`src/rtl/snicker_led_pkg.sv`:
```
// Shared types and default parameter values for the SnickerBits LED controller.
package snicker_led_pkg;

    typedef enum logic [1:0] {
        LED_OFF   = 2'd0,
        LED_ON    = 2'd1,
        LED_BLINK = 2'd2,
        LED_PWM   = 2'd3
    } led_mode_t;

    localparam int DEF_NUM_LEDS = 4;
    localparam int DEF_TICK_DIV = 100000;
    localparam int DEF_PWM_BITS = 8;
    localparam int DEF_PER_BITS = 16;

endpackage

```
`src/rtl/snicker_led_chan.sv`:
```
// One LED channel: holds its configuration, blink counter/phase and the led flop.
//   mode      | meaning
//   LED_OFF   | led held low
//   LED_ON    | led held high
//   LED_BLINK | led follows phase, toggled every eff_period ticks
//   LED_PWM   | led high while shared pwm_cnt < duty
module snicker_led_chan
    import snicker_led_pkg::*;
#(
    parameter int PWM_BITS = DEF_PWM_BITS,
    parameter int PER_BITS = DEF_PER_BITS
) (
    input  logic                clk_axi,
    input  logic                rst_n,
    input  logic                wr,
    input  logic [1:0]          cfg_mode,
    input  logic [PWM_BITS-1:0] cfg_duty,
    input  logic [PER_BITS-1:0] cfg_period,
    input  logic                tick,
    input  logic [PWM_BITS-1:0] pwm_cnt,
    output logic                led
);

    led_mode_t           mode;
    logic [PWM_BITS-1:0] duty;
    logic [PER_BITS-1:0] period;
    logic [PER_BITS-1:0] cnt;
    logic                phase;
    logic [PER_BITS-1:0] last;
    logic                led_next;

    // A zero period behaves as one tick, so the terminal count is 0 in both cases.
    assign last = (period == '0) ? '0 : period - PER_BITS'(1);

    always_comb begin
        led_next = 1'b0;
        case (mode)
            LED_ON:    led_next = 1'b1;
            LED_BLINK: led_next = phase;
            LED_PWM:   led_next = (pwm_cnt < duty);
            default:   led_next = 1'b0;
        endcase
    end

    always_ff @(posedge clk_axi or negedge rst_n) begin
        if (!rst_n) begin
            mode   <= LED_OFF;
            duty   <= '0;
            period <= '0;
            cnt    <= '0;
            phase  <= 1'b0;
            led    <= 1'b0;
        end else begin
            led <= led_next;
            // A write takes priority over a coincident tick; that tick is dropped.
            if (wr) begin
                mode   <= led_mode_t'(cfg_mode);
                duty   <= cfg_duty;
                period <= cfg_period;
                cnt    <= '0;
                phase  <= (led_mode_t'(cfg_mode) == LED_BLINK);
            end else if (mode == LED_BLINK && tick) begin
                if (cnt == last) begin
                    cnt   <= '0;
                    phase <= ~phase;
                end else begin
                    cnt <= cnt + PER_BITS'(1);
                end
            end
        end
    end

endmodule

```
`src/rtl/snicker_led_ctrl.sv`:
```
// Multi-channel LED controller: shared prescaler and PWM counter, config write decode.
module snicker_led_ctrl
    import snicker_led_pkg::*;
#(
    parameter int NUM_LEDS = DEF_NUM_LEDS,
    parameter int TICK_DIV = DEF_TICK_DIV,
    parameter int PWM_BITS = DEF_PWM_BITS,
    parameter int PER_BITS = DEF_PER_BITS,
    localparam int CHAN_W  = (NUM_LEDS > 1) ? $clog2(NUM_LEDS) : 1
) (
    input  logic                clk_axi,
    input  logic                rst_n,
    input  logic                cfg_valid,
    output logic                cfg_ready,
    input  logic [CHAN_W-1:0]   cfg_chan,
    input  logic [1:0]          cfg_mode,
    input  logic [PWM_BITS-1:0] cfg_duty,
    input  logic [PER_BITS-1:0] cfg_period,
    output logic [NUM_LEDS-1:0] led
);

    localparam int PRE_W = $clog2(TICK_DIV);
    localparam logic [PRE_W-1:0] PRE_LAST = PRE_W'(TICK_DIV - 1);

    logic [PRE_W-1:0]    pre_cnt;
    logic [PWM_BITS-1:0] pwm_cnt;
    logic                tick;

    assign tick = (pre_cnt == PRE_LAST);

    always_ff @(posedge clk_axi or negedge rst_n) begin
        if (!rst_n) begin
            cfg_ready <= 1'b0;
            pre_cnt   <= '0;
            pwm_cnt   <= '0;
        end else begin
            cfg_ready <= 1'b1;
            pre_cnt   <= tick ? '0 : pre_cnt + PRE_W'(1);
            pwm_cnt   <= pwm_cnt + PWM_BITS'(1);
        end
    end

    // Channel indices at or above NUM_LEDS match no strobe, so such writes are dropped.
    for (genvar i = 0; i < NUM_LEDS; i++) begin : g_chan
        logic wr;
        assign wr = cfg_valid && cfg_ready && (cfg_chan == CHAN_W'(i));

        snicker_led_chan #(
            .PWM_BITS(PWM_BITS),
            .PER_BITS(PER_BITS)
        ) u_chan (
            .clk_axi   (clk_axi),
            .rst_n     (rst_n),
            .wr        (wr),
            .cfg_mode  (cfg_mode),
            .cfg_duty  (cfg_duty),
            .cfg_period(cfg_period),
            .tick      (tick),
            .pwm_cnt   (pwm_cnt),
            .led       (led[i])
        );
    end

endmodule

```
`config.mk`:
```
export PLATFORM = ihp-sg13g2
export DESIGN_NAME = snicker_led_ctrl
export DESIGN_NICKNAME = d
export VERILOG_FILES = /design/src/rtl/snicker_led_pkg.sv /design/src/rtl/snicker_led_chan.sv /design/src/rtl/snicker_led_ctrl.sv
export SDC_FILE = /design/constraint.sdc
export NUM_CORES = 1
export LEC_CHECK = 0
export BUFFER_PORTS_ARGS = -buffer_cell sg13g2_buf_2
export CELL_PAD_IN_SITES_DETAIL_PLACEMENT = 1
export CELL_PAD_IN_SITES_GLOBAL_PLACEMENT = 1
export CORE_MARGIN = 20
export CORE_UTILIZATION = 51
export DETAILED_ROUTE_END_ITERATION = 10
export PLACE_DENSITY = 0.8
export SLEW_MARGIN = 5
export SYNTH_ARGS = -nofsm -noshare
export SYNTH_HDL_FRONTEND = slang
export SYNTH_SLANG_ARGS = --single-unit
```
`constraint.sdc`:
```
create_clock -name clk_axi -period 2.85 [get_ports clk_axi]
set_clock_uncertainty 0.15 [all_clocks]
set_input_delay 0.57 -clock clk_axi [delete_from_list [all_inputs] [get_ports clk_axi]]
set_output_delay 0.57 -clock clk_axi [all_outputs]
set_load 0.005 [all_outputs]
```
==> reports/qor.csv, run 1 <==
stage,metric,value,unit
floorplan,Die H,250,microns
drt,number of nets still failing antenna checks after routing,0,
drt,first drt pass iteration count,4,
cts,clk sinks,202,
yosys,post-synthesis mux area share,8.93,%
cells_and_area,area of the multi-input gates,11100,sq um
yosys,synth top area cells,"dfrbpq_1 (44%), mux2_1 (8.9%), xnor2_1 (5.2%)",
floorplan,Row Count,54,
worst_hold_path,worst hold stages,1,
cts,TritonCTS clock tree,done,
power,clock share of power,30.0,%
yosys,post-synth top area share,43.9,%
cells_and_area,ant diodes,0,
yosys,Commonest cells post-synth,"dfrbpq_1 (202), mux2_1 (111), buf_1 (110)",
power,Pwr Density,341,nW/um^2
worst_hold_path,HP Start,pre_cnt[3]$_DFF_PN0_,
critical_path,r2r setup slk,0.37,ns
sta,Max Slew Vio Count,0,
cts,Post-CTS Resized,0,
yosys,Unique masters post-synth,34,
yosys,Synthesized Nets,1433,
sta,Least-Margin Pin Slew,0.496,ns
global_routing,global route overflow,0,
job,maxcap violations,0,
yosys,most frequent cell after synthesis,dfrbpq_1,
drt,WL Metal2,24500,microns
worst_hold_path,Worst Hold End,pre_cnt[3]$_DFF_PN0_,
drt,drt total wl,45000,microns
placement,# port buffers,35,
floorplan,die width,250,microns
power,P_int,6.42,mW
power,combinational share of power,13.3,%
yosys,Synth area leader,dfrbpq_1,
drt,routed vias,9816,
cells_and_area,share of layout cells above drive strength 1,6.72,%
sta,Final Hold Fails,0,
power,worst vdd ir,0.00435,V
global_routing,gr usage total,9.52,%
critical_path,WP data arrival,2.52,ns
critical_path,worst path required time,2.88,ns
power,Switching Share,20.9,%
floorplan,n_taps,0,
cts,TritonCTS buffer count,31,
yosys,"Seq/Total Area, Yosys",43.9,%
drt,DRC viols,0,
drt,Vias per Instance,6.87,
sta,post-layout min period,2.48,ns
yosys,Compound-Gate Fraction of Synth Area,8.35,%
floorplan,Initial Util,52.7,%
cells_and_area,fillcell total,2781,
cts,H-tree depth,2,
critical_path,worst r2r src,g_chan[1].u_chan.period[1]$_DFFE_PN0P_,
cts,CTS Root Cell,buf_8,
cts,Clock Pin Slew Worst Setup and Hold Paths,0.03,ns
global_routing,largest net degree at the start of global routing,9,
drt,DR WL Metal4,1120,microns
sta,final setup fails,0,
sta,Tcrit/Tclk final,87.1,%
critical_path,Worst Setup Path Type,reg2reg,
floorplan,Core Footprint,42800,sq um
sta,Setup TNS,0,ns
critical_path,CP max FO,8,
drt,Wirelength per Cell,31.5,microns
sta,hold_ws,0.137,ns
drt,DR iter-0 viols,572,
worst_hold_path,Min-Delay Path Class,reg2reg,
yosys,simple-gate share of the synthesized area,24.1,%
critical_path,reg2reg path depth,9,
cts,Max clock buf depth,3,
cells_and_area,fin nets,1458,
critical_path,startpoint types,register,
power,P_leak,1180,nW
yosys,Synth Instances,1402,
global_routing,first-pass GRT wire length,70900,microns
power,sequential share of power,56.7,%
placement,RD Place Congestion,0.489,
run_status,status,finished clean,
yosys,syn_area_per_cell,16.1,sq um
yosys,Synth Warn #,1,
cells_and_area,area grow syn2layout,5.74,%
global_routing,initial antenna violation count,0,
cells_and_area,Register Area,9900,sq um
yosys,top_reg_cell synth,dfrbpq_1,
cts,clock latency on the worst-skew pair,0.31,ns
yosys,largest family of logic cells by synthesized area,simple AND/OR/NAND/NOR gates,
yosys,Synth Register Bits,202,
sta,number of max-fanout violations in the final report,0,
critical_path,Reg-to-Reg End,g_chan[1].u_chan.cnt[14]$_DFFE_PN0P_,
placement,DP HPWL,34800,microns
sta,worst relative slew slack,80.2,%
critical_path,crit end category,register,
yosys,post-synthesis xor/xnor area fraction,7.85,%
yosys,synthesized area,22600,sq um
sta,unrepaired setup endpoints after global routing,false,
drt,DR WL Metal3,19300,microns
power,Sw Pwr,1.70,mW
floorplan,Die Footprint,62600,sq um
floorplan,I/O pin count,36,
global_routing,number of global-route vias before repair,10300,
power,Total Power,8.12,mW
sta,Fmax achieved,403,MHz
[worst max-delay path by stage]
stage                                                 startpoint                                    to  slack (ns)  cells past startpoint
after global placement    g_chan[3].u_chan.period[0]$_DFFE_PN0P_  g_chan[3].u_chan.cnt[15]$_DFFE_PN0P_        0.39                      9
after floorplan           g_chan[2].u_chan.period[0]$_DFFE_PN0P_  g_chan[2].u_chan.cnt[12]$_DFFE_PN0P_        0.80                     13
after global routing      g_chan[1].u_chan.period[5]$_DFFE_PN0P_  g_chan[1].u_chan.cnt[14]$_DFFE_PN0P_        0.11                      9
after CTS                 g_chan[3].u_chan.period[0]$_DFFE_PN0P_  g_chan[3].u_chan.cnt[13]$_DFFE_PN0P_        0.27                      9
after detailed placement  g_chan[3].u_chan.period[0]$_DFFE_PN0P_  g_chan[3].u_chan.cnt[13]$_DFFE_PN0P_        0.27                      9
final                     g_chan[1].u_chan.period[1]$_DFFE_PN0P_  g_chan[1].u_chan.cnt[14]$_DFFE_PN0P_        0.37                      9
[stage by stage]
stage,instance area (sq um),cells,utilization (%),setup WS (ns)
finish,23800,1428,55.7,0.368
global placement,22400,1391,52.3,0.387
CTS,23800,1425,55.6,0.269
detailed placement,22400,1391,52.3,0.265
global route,23800,1428,55.7,0.113
floorplan,22600,1402,-,0.801
[routing by layer]
layer | up-vias | GRT usage (%) | share of wire [%]
Metal1 | 5031 | - | -
Metal2 | 4619 | 24.3 | 55
Metal3 | 164 | 14.6 | 43
Metal4 | 2 | 0.133 | 2.5
Metal5 | - | 0 | 0.058
[registers in the layout (all words and copies together), names as in the netlist]
register              cells
cfg_ready                 1
g_chan.u_chan.cnt        64
g_chan.u_chan.duty       32
g_chan.u_chan.led         4
g_chan.u_chan.mode        8
g_chan.u_chan.period     64
g_chan.u_chan.phase       4
pre_cnt                  17
pwm_cnt                   8
[cells in the final DEF, fill, tap and decap left out, types with 6 or more instances in the layout]
master / n
nand3b_1: 12
a22oi_1: 24
a21oi_1: 49
nor3_1: 82
and3_1: 10
or4_1: 23
nor3_2: 6
nand2b_1: 28
nor4_1: 26
xnor2_1: 81
buf_2: 42
buf_1: 88
and2_1: 30
nand3_1: 43
buf_16: 29
xor2_1: 41
a221oi_1: 14
inv_1: 65
nand4_1: 29
dfrbpq_1: 202
and4_1: 14
o21ai_1: 92
a21o_1: 11
nor2b_1: 35
or3_1: 14
nor4_2: 10
mux2_1: 111
nand2_1: 97
or2_1: 16
nor2_1: 94
[logic make-up (layout without fill, tap and decap cells)]
group / count (synthesis) / after routing
XOR/XNOR: 122 / 122
AND/OR/NAND/NOR: 571 / 571
AO/OA/AOI/OAI: 190 / 190
multiplexers: 111 / 111
other: 1 / 1
buffers and inverters: 205 / 231
flip-flops: 202 / 202
[timing repair]
action,CTS,global route
setup endpoints to repair,0,8
setup buffers,0,3
hold buffers,0,0
[power groups by stage]
| stage | Sequential [mW] | Combinational (mW) | Clock (mW) |
|---|---|---|---|
| detailed placement | 4.63 | 1.06 | 0 |
| CTS | 4.60 | 1.07 | 2.45 |
| global placement | 4.61 | 1.03 | 0 |
| global route | 4.65 | 1.19 | 2.55 |
| finish | 4.61 | 1.08 | 2.44 |
| floorplan | 4.42 | 0.966 | 0 |
[worst max-delay path: stages (launching register included)]
cell and delay [ns]:
dfrbpq_1 0.25, or4_1 0.31, nor4_2 0.22, nand2_1 0.20, mux2_1 0.17, a22oi_1 0.09
nand4_1 0.27, o21ai_1 0.43, buf_2 0.22, nor2_1 0.06
[layout make-up]
cell class,count,share of cell area [%]
inverter,65,1.48
sequential,202,41.5
multi-input combinational,994,46.6
clock buffer,34,6.01
tie,1,0.0304
timing repair buffer,132,4.40
Power figures use the tool's default switching activity.
==> run 2, diff against run 1 <==
--- a/config.mk
+++ b/config.mk
@@ -6,7 +6,7 @@
 export NUM_CORES = 1
 export LEC_CHECK = 0
 export BUFFER_PORTS_ARGS = -buffer_cell sg13g2_buf_2
-export CELL_PAD_IN_SITES_DETAIL_PLACEMENT = 1
+export CELL_PAD_IN_SITES_DETAIL_PLACEMENT = 0
 export CELL_PAD_IN_SITES_GLOBAL_PLACEMENT = 1
 export CORE_MARGIN = 20
 export CORE_UTILIZATION = 51
==> reports/qor.csv, run 2 (synthesis gave the netlist of run 1 again) <==
stage,metric,value,unit,change
cells_and_area,"most common cell after layout, fill and taps aside",dfrbpq_1,,
sta,Final Hold Fails,0,,unchanged
global_routing,initial antenna violation count,0,,unchanged
critical_path,WP data arrival,2.60,ns,+0.08 ns
cts,clk sinks,202,,unchanged
critical_path,startpoint types,register,,
drt,first drt pass iteration count,4,,unchanged
drt,DR WL Metal3,18800,microns,-2.5%
sta,hold_ws,0.130,ns,-0.00693 ns
placement,# port buffers,35,,unchanged
floorplan,Row Count,54,,unchanged
placement,DP HPWL,31900,microns,-8.4%
critical_path,Worst Setup Path Type,reg2reg,,
global_routing,number of global-route vias before repair,9855,,-4.1%
power,Pwr Density,338,nW/um^2,-0.63%
global_routing,largest net degree at the start of global routing,9,,unchanged
floorplan,I/O pin count,36,,unchanged
drt,DR WL Metal4,1060,microns,-5.7%
critical_path,worst path required time,2.88,ns,about the same
sta,post-layout min period,2.58,ns,+0.0946 ns
cells_and_area,fin cells,1425,,-0.21%
floorplan,Initial Util,52.7,%,unchanged
critical_path,crit end category,register,,
floorplan,Core Footprint,42800,sq um,unchanged
sta,worst relative slew slack,80.5,%,+0.31 points
cts,Max clock buf depth,3,,unchanged
power,combinational share of power,13.0,%,-0.3 points
sta,unrepaired setup endpoints after global routing,false,,
cts,H-tree depth,2,,unchanged
placement,placed cell count,1391,,unchanged
cts,hold buffer count at cts,0,,unchanged
sta,Setup TNS,0,ns,unchanged
cts,TritonCTS clock tree,done,,
power,P_int,6.42,mW,about the same
drt,number of nets still failing antenna checks after routing,0,,unchanged
cts,buffer count from post-CTS setup fixing,0,,unchanged
placement,RD Place Congestion,0.489,,unchanged
power,sequential share of power,57.0,%,+0.3 points
placement,Place WS,0.278,ns,+0.0130 ns
power,clock share of power,30.0,%,about the same
cells_and_area,area grow syn2layout,5.62,%,
floorplan,Die H,250,microns,unchanged
job,maxcap violations,0,,unchanged
drt,drt total wl,41400,microns,-8.1%
drt,Wirelength per Cell,29.0,microns,-7.9%
power,worst vdd ir,0.0181,V,+320%
drt,routed vias,9608,,-2.1%
drt,WL Metal2,21400,microns,-13%
cts,clock latency on the worst-skew pair,0.31,ns,about the same
floorplan,die width,250,microns,unchanged
sta,Tcrit/Tclk final,90.4,%,+3.3 points
power,Sw Pwr,1.64,mW,-3.6%
cells_and_area,highest-count cells in the layout ignoring fill and taps,"dfrbpq_1 (202), mux2_1 (111), nand2_1 (97)",,
power,Total Power,8.06,mW,-0.75%
cells_and_area,cell area after layout,23800,sq um,-0.12%
floorplan,n_taps,0,,unchanged
global_routing,first-pass GRT wire length,65100,microns,-8.2%
cts,Post-CTS Resized,0,,unchanged
sta,Fmax achieved,388,MHz,-3.7%
cells_and_area,ant diodes,0,,unchanged
drt,DRC viols,0,,unchanged
cts,TritonCTS buffer count,31,,unchanged
drt,DR iter-0 viols,418,,-27%
cts,Clock Pin Slew Worst Setup and Hold Paths,0.03,ns,about the same
floorplan,Die Footprint,62600,sq um,unchanged
cells_and_area,Layout Utilization,55.6,%,-0.068 points
cells_and_area,fillcell total,2293,,-18%
run_status,status,finished clean,,
power,P_leak,1320,nW,+12%
sta,number of max-fanout violations in the final report,0,,unchanged
cells_and_area,biggest regs,"g_chan.u_chan.cnt: 64 flops, g_chan.u_chan.period: 64 flops, g_chan.u_chan.duty: 32 flops",,
placement,cell area after placement,22400,sq um,unchanged
cells_and_area,fin nets,1455,,-0.21%
sta,final worst slack,0.274,ns,-0.0946 ns
global_routing,gr usage total,8.75,%,-0.77 points
sta,final setup fails,0,,unchanged
sta,Max Slew Vio Count,0,,unchanged
cts,CTS Root Cell,buf_8,,
worst_hold_path,Min-Delay Path Class,reg2reg,,
sta,Least-Margin Pin Slew,0.488,ns,-0.00773 ns
cells_and_area,share of layout cells above drive strength 1,6.67,%,-0.056 points
global_routing,global route overflow,0,,unchanged
critical_path,CP max FO,8,,unchanged
power,Switching Share,20.3,%,-0.60 points
drt,Vias per Instance,6.74,,-1.9%
-- run 2: changes by cell type in the layout (fill, tap and decap cells not counted) --
cell   before  now
buf_4       2    1
buf_1      88   86
-- run 2: layer usage --
layer | vias to the layer above | GRT usage, % | part of all wire (%)
Metal1 | 5017 | - | -
Metal2 | 4437 | 21.4 | 52
Metal3 | 152 | 14.3 | 46
Metal4 | 2 | 0 | 2.6
Metal5 | - | 0 | 0.012
-- run 2: critical path, stage by stage, from the launching register on --
cell and delay, ns:
dfrbpq_1 0.23, nor4_2 0.29, nand4_1 0.41, or3_1 0.23
mux2_1 0.15, xnor2_1 0.09, nand4_1 0.24, nor4_2 0.36
buf_1 0.24, nor3_1 0.07
-- run 2: final timing paths --
path	cells past startpoint	to	from	slack (ns)
worst max-delay path	9	g_chan[3].u_chan.cnt[12]$_DFFE_PN0P_	g_chan[3].u_chan.period[0]$_DFFE_PN0P_	0.27
max in group asynchronous	4	g_chan[3].u_chan.period[14]$_DFFE_PN0P_	rst_n	1.42
worst min-delay path	1	pre_cnt[3]$_DFF_PN0_	pre_cnt[3]$_DFF_PN0_	0.13
worst max register to register	9	g_chan[3].u_chan.cnt[12]$_DFFE_PN0P_	g_chan[3].u_chan.period[0]$_DFFE_PN0P_	0.27
worst min register to register	1	pre_cnt[3]$_DFF_PN0_	pre_cnt[3]$_DFF_PN0_	0.13
min in group asynchronous	2	g_chan[3].u_chan.duty[0]$_DFFE_PN0P_	rst_n	0.49
-- run 2: final cells by class --
class	instances	area [sq um]	share of cell area (%)
multi-input cells	994	11100	46.6
inverters	65	354	1.49
flip-flops and latches	202	9900	41.5
tie cells	1	7.26	0.0305
repair buffers	129	1020	4.28
clock buffers	34	1430	6.02
-- run 2: power by group through the flow --
stage	clock network, mW	registers, mW	logic (mW)
CTS	2.44	4.59	1.04
floorplan	0	4.42	0.966
finish	2.42	4.60	1.05
detailed placement	0	4.62	1.04
global placement	0	4.61	1.03
global route	2.54	4.64	1.16
==> run 3, diff against run 2 <==
==> constraint.sdc (replaced) <==
create_clock -name clk_axi -period 2.85 [get_ports clk_axi]
set_clock_uncertainty 0.15 [all_clocks]
set_input_delay 0.1425 -clock clk_axi [delete_from_list [all_inputs] [get_ports clk_axi]]
set_output_delay 0.1425 -clock clk_axi [all_outputs]
set_load 0.005 [all_outputs]
==> reports/qor.csv, run 3 (synthesis gave the netlist of run 1 again) <==
stage,metric,value,unit,change
drt,DR WL Metal4,893,microns,-15%
cells_and_area,area grow syn2layout,7.44,%,
global_routing,initial antenna violation count,0,,unchanged
drt,number of nets still failing antenna checks after routing,0,,unchanged
cells_and_area,fin nets,1475,,+1.4%
sta,Final Hold Fails,0,,unchanged
critical_path,worst path required time,2.88,ns,about the same
cts,TritonCTS buffer count,31,,unchanged
global_routing,first-pass GRT wire length,65100,microns,about the same
cts,Max clock buf depth,3,,unchanged
cts,Clock Pin Slew Worst Setup and Hold Paths,0.03,ns,about the same
sta,post-layout min period,2.59,ns,+0.0116 ns
drt,Vias per Instance,6.67,,-1.1%
cts,TritonCTS clock tree,done,,
placement,DP HPWL,31900,microns,-0.11%
global_routing,global route overflow,0,,unchanged
cts,clock latency on the worst-skew pair,0.31,ns,about the same
critical_path,startpoint types,register,,
global_routing,number of global-route vias before repair,9909,,+0.55%
sta,worst relative slew slack,74.0,%,-6.6 points
drt,routed vias,9635,,+0.28%
critical_path,CP max FO,8,,unchanged
cells_and_area,share of layout cells above drive strength 1,6.30,%,-0.37 points
drt,Wirelength per Cell,28.7,microns,-1.1%
floorplan,I/O pin count,36,,unchanged
cts,H-tree depth,2,,unchanged
cts,clk sinks,202,,unchanged
run_status,status,finished clean,,
worst_hold_path,HP Start,cfg_chan[1],,
drt,drt total wl,41500,microns,+0.30%
drt,DR WL Metal3,18700,microns,-0.62%
global_routing,Metal4 GRT Util,0,%,unchanged
drt,DRC viols,0,,unchanged
cells_and_area,cell area after layout,24200,sq um,+1.7%
sta,Tcrit/Tclk final,90.8,%,+0.41 points
worst_hold_path,Min-Delay Path Class,in2reg,,
cts,CTS Root Cell,buf_8,,
cells_and_area,fillcell total,2259,,-1.5%
cells_and_area,Register Area,9900,sq um,unchanged
cells_and_area,biggest regs,"g_chan.u_chan.cnt: 64 flops, g_chan.u_chan.period: 64 flops, g_chan.u_chan.duty: 32 flops",,
placement,RD Place Congestion,0.490,,+0.37%
sta,unrepaired setup endpoints after global routing,false,,
cts,buffer count from post-CTS setup fixing,0,,unchanged
sta,Fmax achieved,386,MHz,-0.45%
floorplan,Initial Util,52.7,%,unchanged
cells_and_area,area of the multi-input gates,11100,sq um,unchanged
global_routing,global routing usage on Metal3,14.3,%,-0.027 points
power,worst vdd ir,0.00450,V,-75%
sta,hold_ws,0.0647,ns,-0.0650 ns
power,P_leak,1300,nW,-1.1%
drt,first drt pass iteration count,4,,unchanged
critical_path,Critical Path Start,g_chan[3].u_chan.period[0]$_DFFE_PN0P_,,
sta,number of max-fanout violations in the final report,0,,unchanged
global_routing,routing usage on Metal2,21.6,%,+0.20 points
drt,WL Metal2,21800,microns,+1.8%
floorplan,Row Count,54,,unchanged
floorplan,Die Footprint,62600,sq um,unchanged
floorplan,Core Footprint,42800,sq um,unchanged
cells_and_area,"most common cell after layout, fill and taps aside",dfrbpq_1,,
global_routing,largest net degree at the start of global routing,9,,unchanged
critical_path,WP data arrival,2.62,ns,+0.02 ns
global_routing,gr usage total,8.78,%,+0.037 points
floorplan,n_taps,0,,unchanged
power,Pwr Density,334,nW/um^2,-1.3%
floorplan,die width,250,microns,unchanged
cells_and_area,highest-count cells in the layout ignoring fill and taps,"dfrbpq_1 (202), mux2_1 (111), nand2_1 (97)",,
global_routing,busiest grt layer,Metal2,,
critical_path,worst r2r src,g_chan[3].u_chan.period[0]$_DFFE_PN0P_,,
placement,# port buffers,35,,unchanged
drt,DR iter-0 viols,464,,+11%
critical_path,crit end category,register,,
placement,cell area after placement,22400,sq um,-0.13%
cells_and_area,ant diodes,0,,unchanged
sta,Max Slew Vio Count,0,,unchanged
floorplan,Die H,250,microns,unchanged
sta,final setup fails,0,,unchanged
job,maxcap violations,0,,unchanged
sta,Setup TNS,0,ns,unchanged
sta,Least-Margin Pin Slew,0.652,ns,+0.164 ns
critical_path,Worst Setup Path Type,reg2reg,,
## run 3: timing repair
| action | CTS | global route |
|---|---|---|
| endpoints found under the setup margin | 0 | 0 |
| hold buffers | 27 | 0 |
| gates resized for setup | 0 | 0 |
| endpoints found under the hold margin | 106 | 0 |
## run 3: through the flow
| stage | total power [mW] | util, % | instances | setup slack [ns] |
|---|---|---|---|---|
| 2_1_floorplan | 5.39 | - | 1402 | 0.801 |
| 3_3_place_gp | 5.63 | 52.2 | 1384 | 0.355 |
| 3_5_place_dp | 5.65 | 52.2 | 1384 | 0.297 |
| 4_1_cts | 8.11 | 56.6 | 1445 | 0.300 |
| 5_1_grt | 8.37 | 56.6 | 1445 | 0.0460 |
| 6_report | 8.09 | 56.6 | 1445 | 0.262 |
## run 3: cell type report
class / count / area share [%]
clock buffer: 34 / 5.92
timing repair buffer: 149 / 5.91
multi-input combinational: 994 / 45.8
tie: 1 / 0.0300
sequential: 202 / 40.8
inverter: 65 / 1.46
## run 3: final timing paths
kind | to | slack, ns | cells after the start
min reg2reg | pre_cnt[3]$_DFF_PN0_ | 0.13 | 1
min | g_chan[0].u_chan.period[8]$_DFFE_PN0P_ | 0.06 | 4
min in group asynchronous | pwm_cnt[2]$_DFF_PN0_ | 0.31 | 2
max in group asynchronous | g_chan[2].u_chan.period[8]$_DFFE_PN0P_ | 1.44 | 5
max reg2reg | g_chan[3].u_chan.cnt[8]$_DFFE_PN0P_ | 0.26 | 9
max | g_chan[3].u_chan.cnt[8]$_DFFE_PN0P_ | 0.26 | 9
## run 3: critical path, stage by stage (launching register included)
cell and delay (ns):
dfrbpq_1 0.23, nor4_2 0.29, nand4_1 0.40, or3_1 0.23, mux2_1 0.14, xnor2_1 0.09, nand4_1 0.25, nor4_2 0.40
buf_4 0.23, nor3_1 0.05
## run 3: power by group
group / internal (mW) / total [mW] / switching, mW
Combinational: 0.550 / 1.06 / 0.512
Clock: 1.60 / 2.44 / 0.838
Sequential: 4.29 / 4.60 / 0.305
Total: 6.44 / 8.09 / 1.66
## run 3: metal layers
| layer | up-vias | part of all wire [%] |
|---|---|---|
| Metal1 | 5053 | - |
| Metal5 | - | 0.041 |
| Metal2 | 4408 | 53 |
| Metal3 | 171 | 45 |
| Metal4 | 3 | 2.2 |
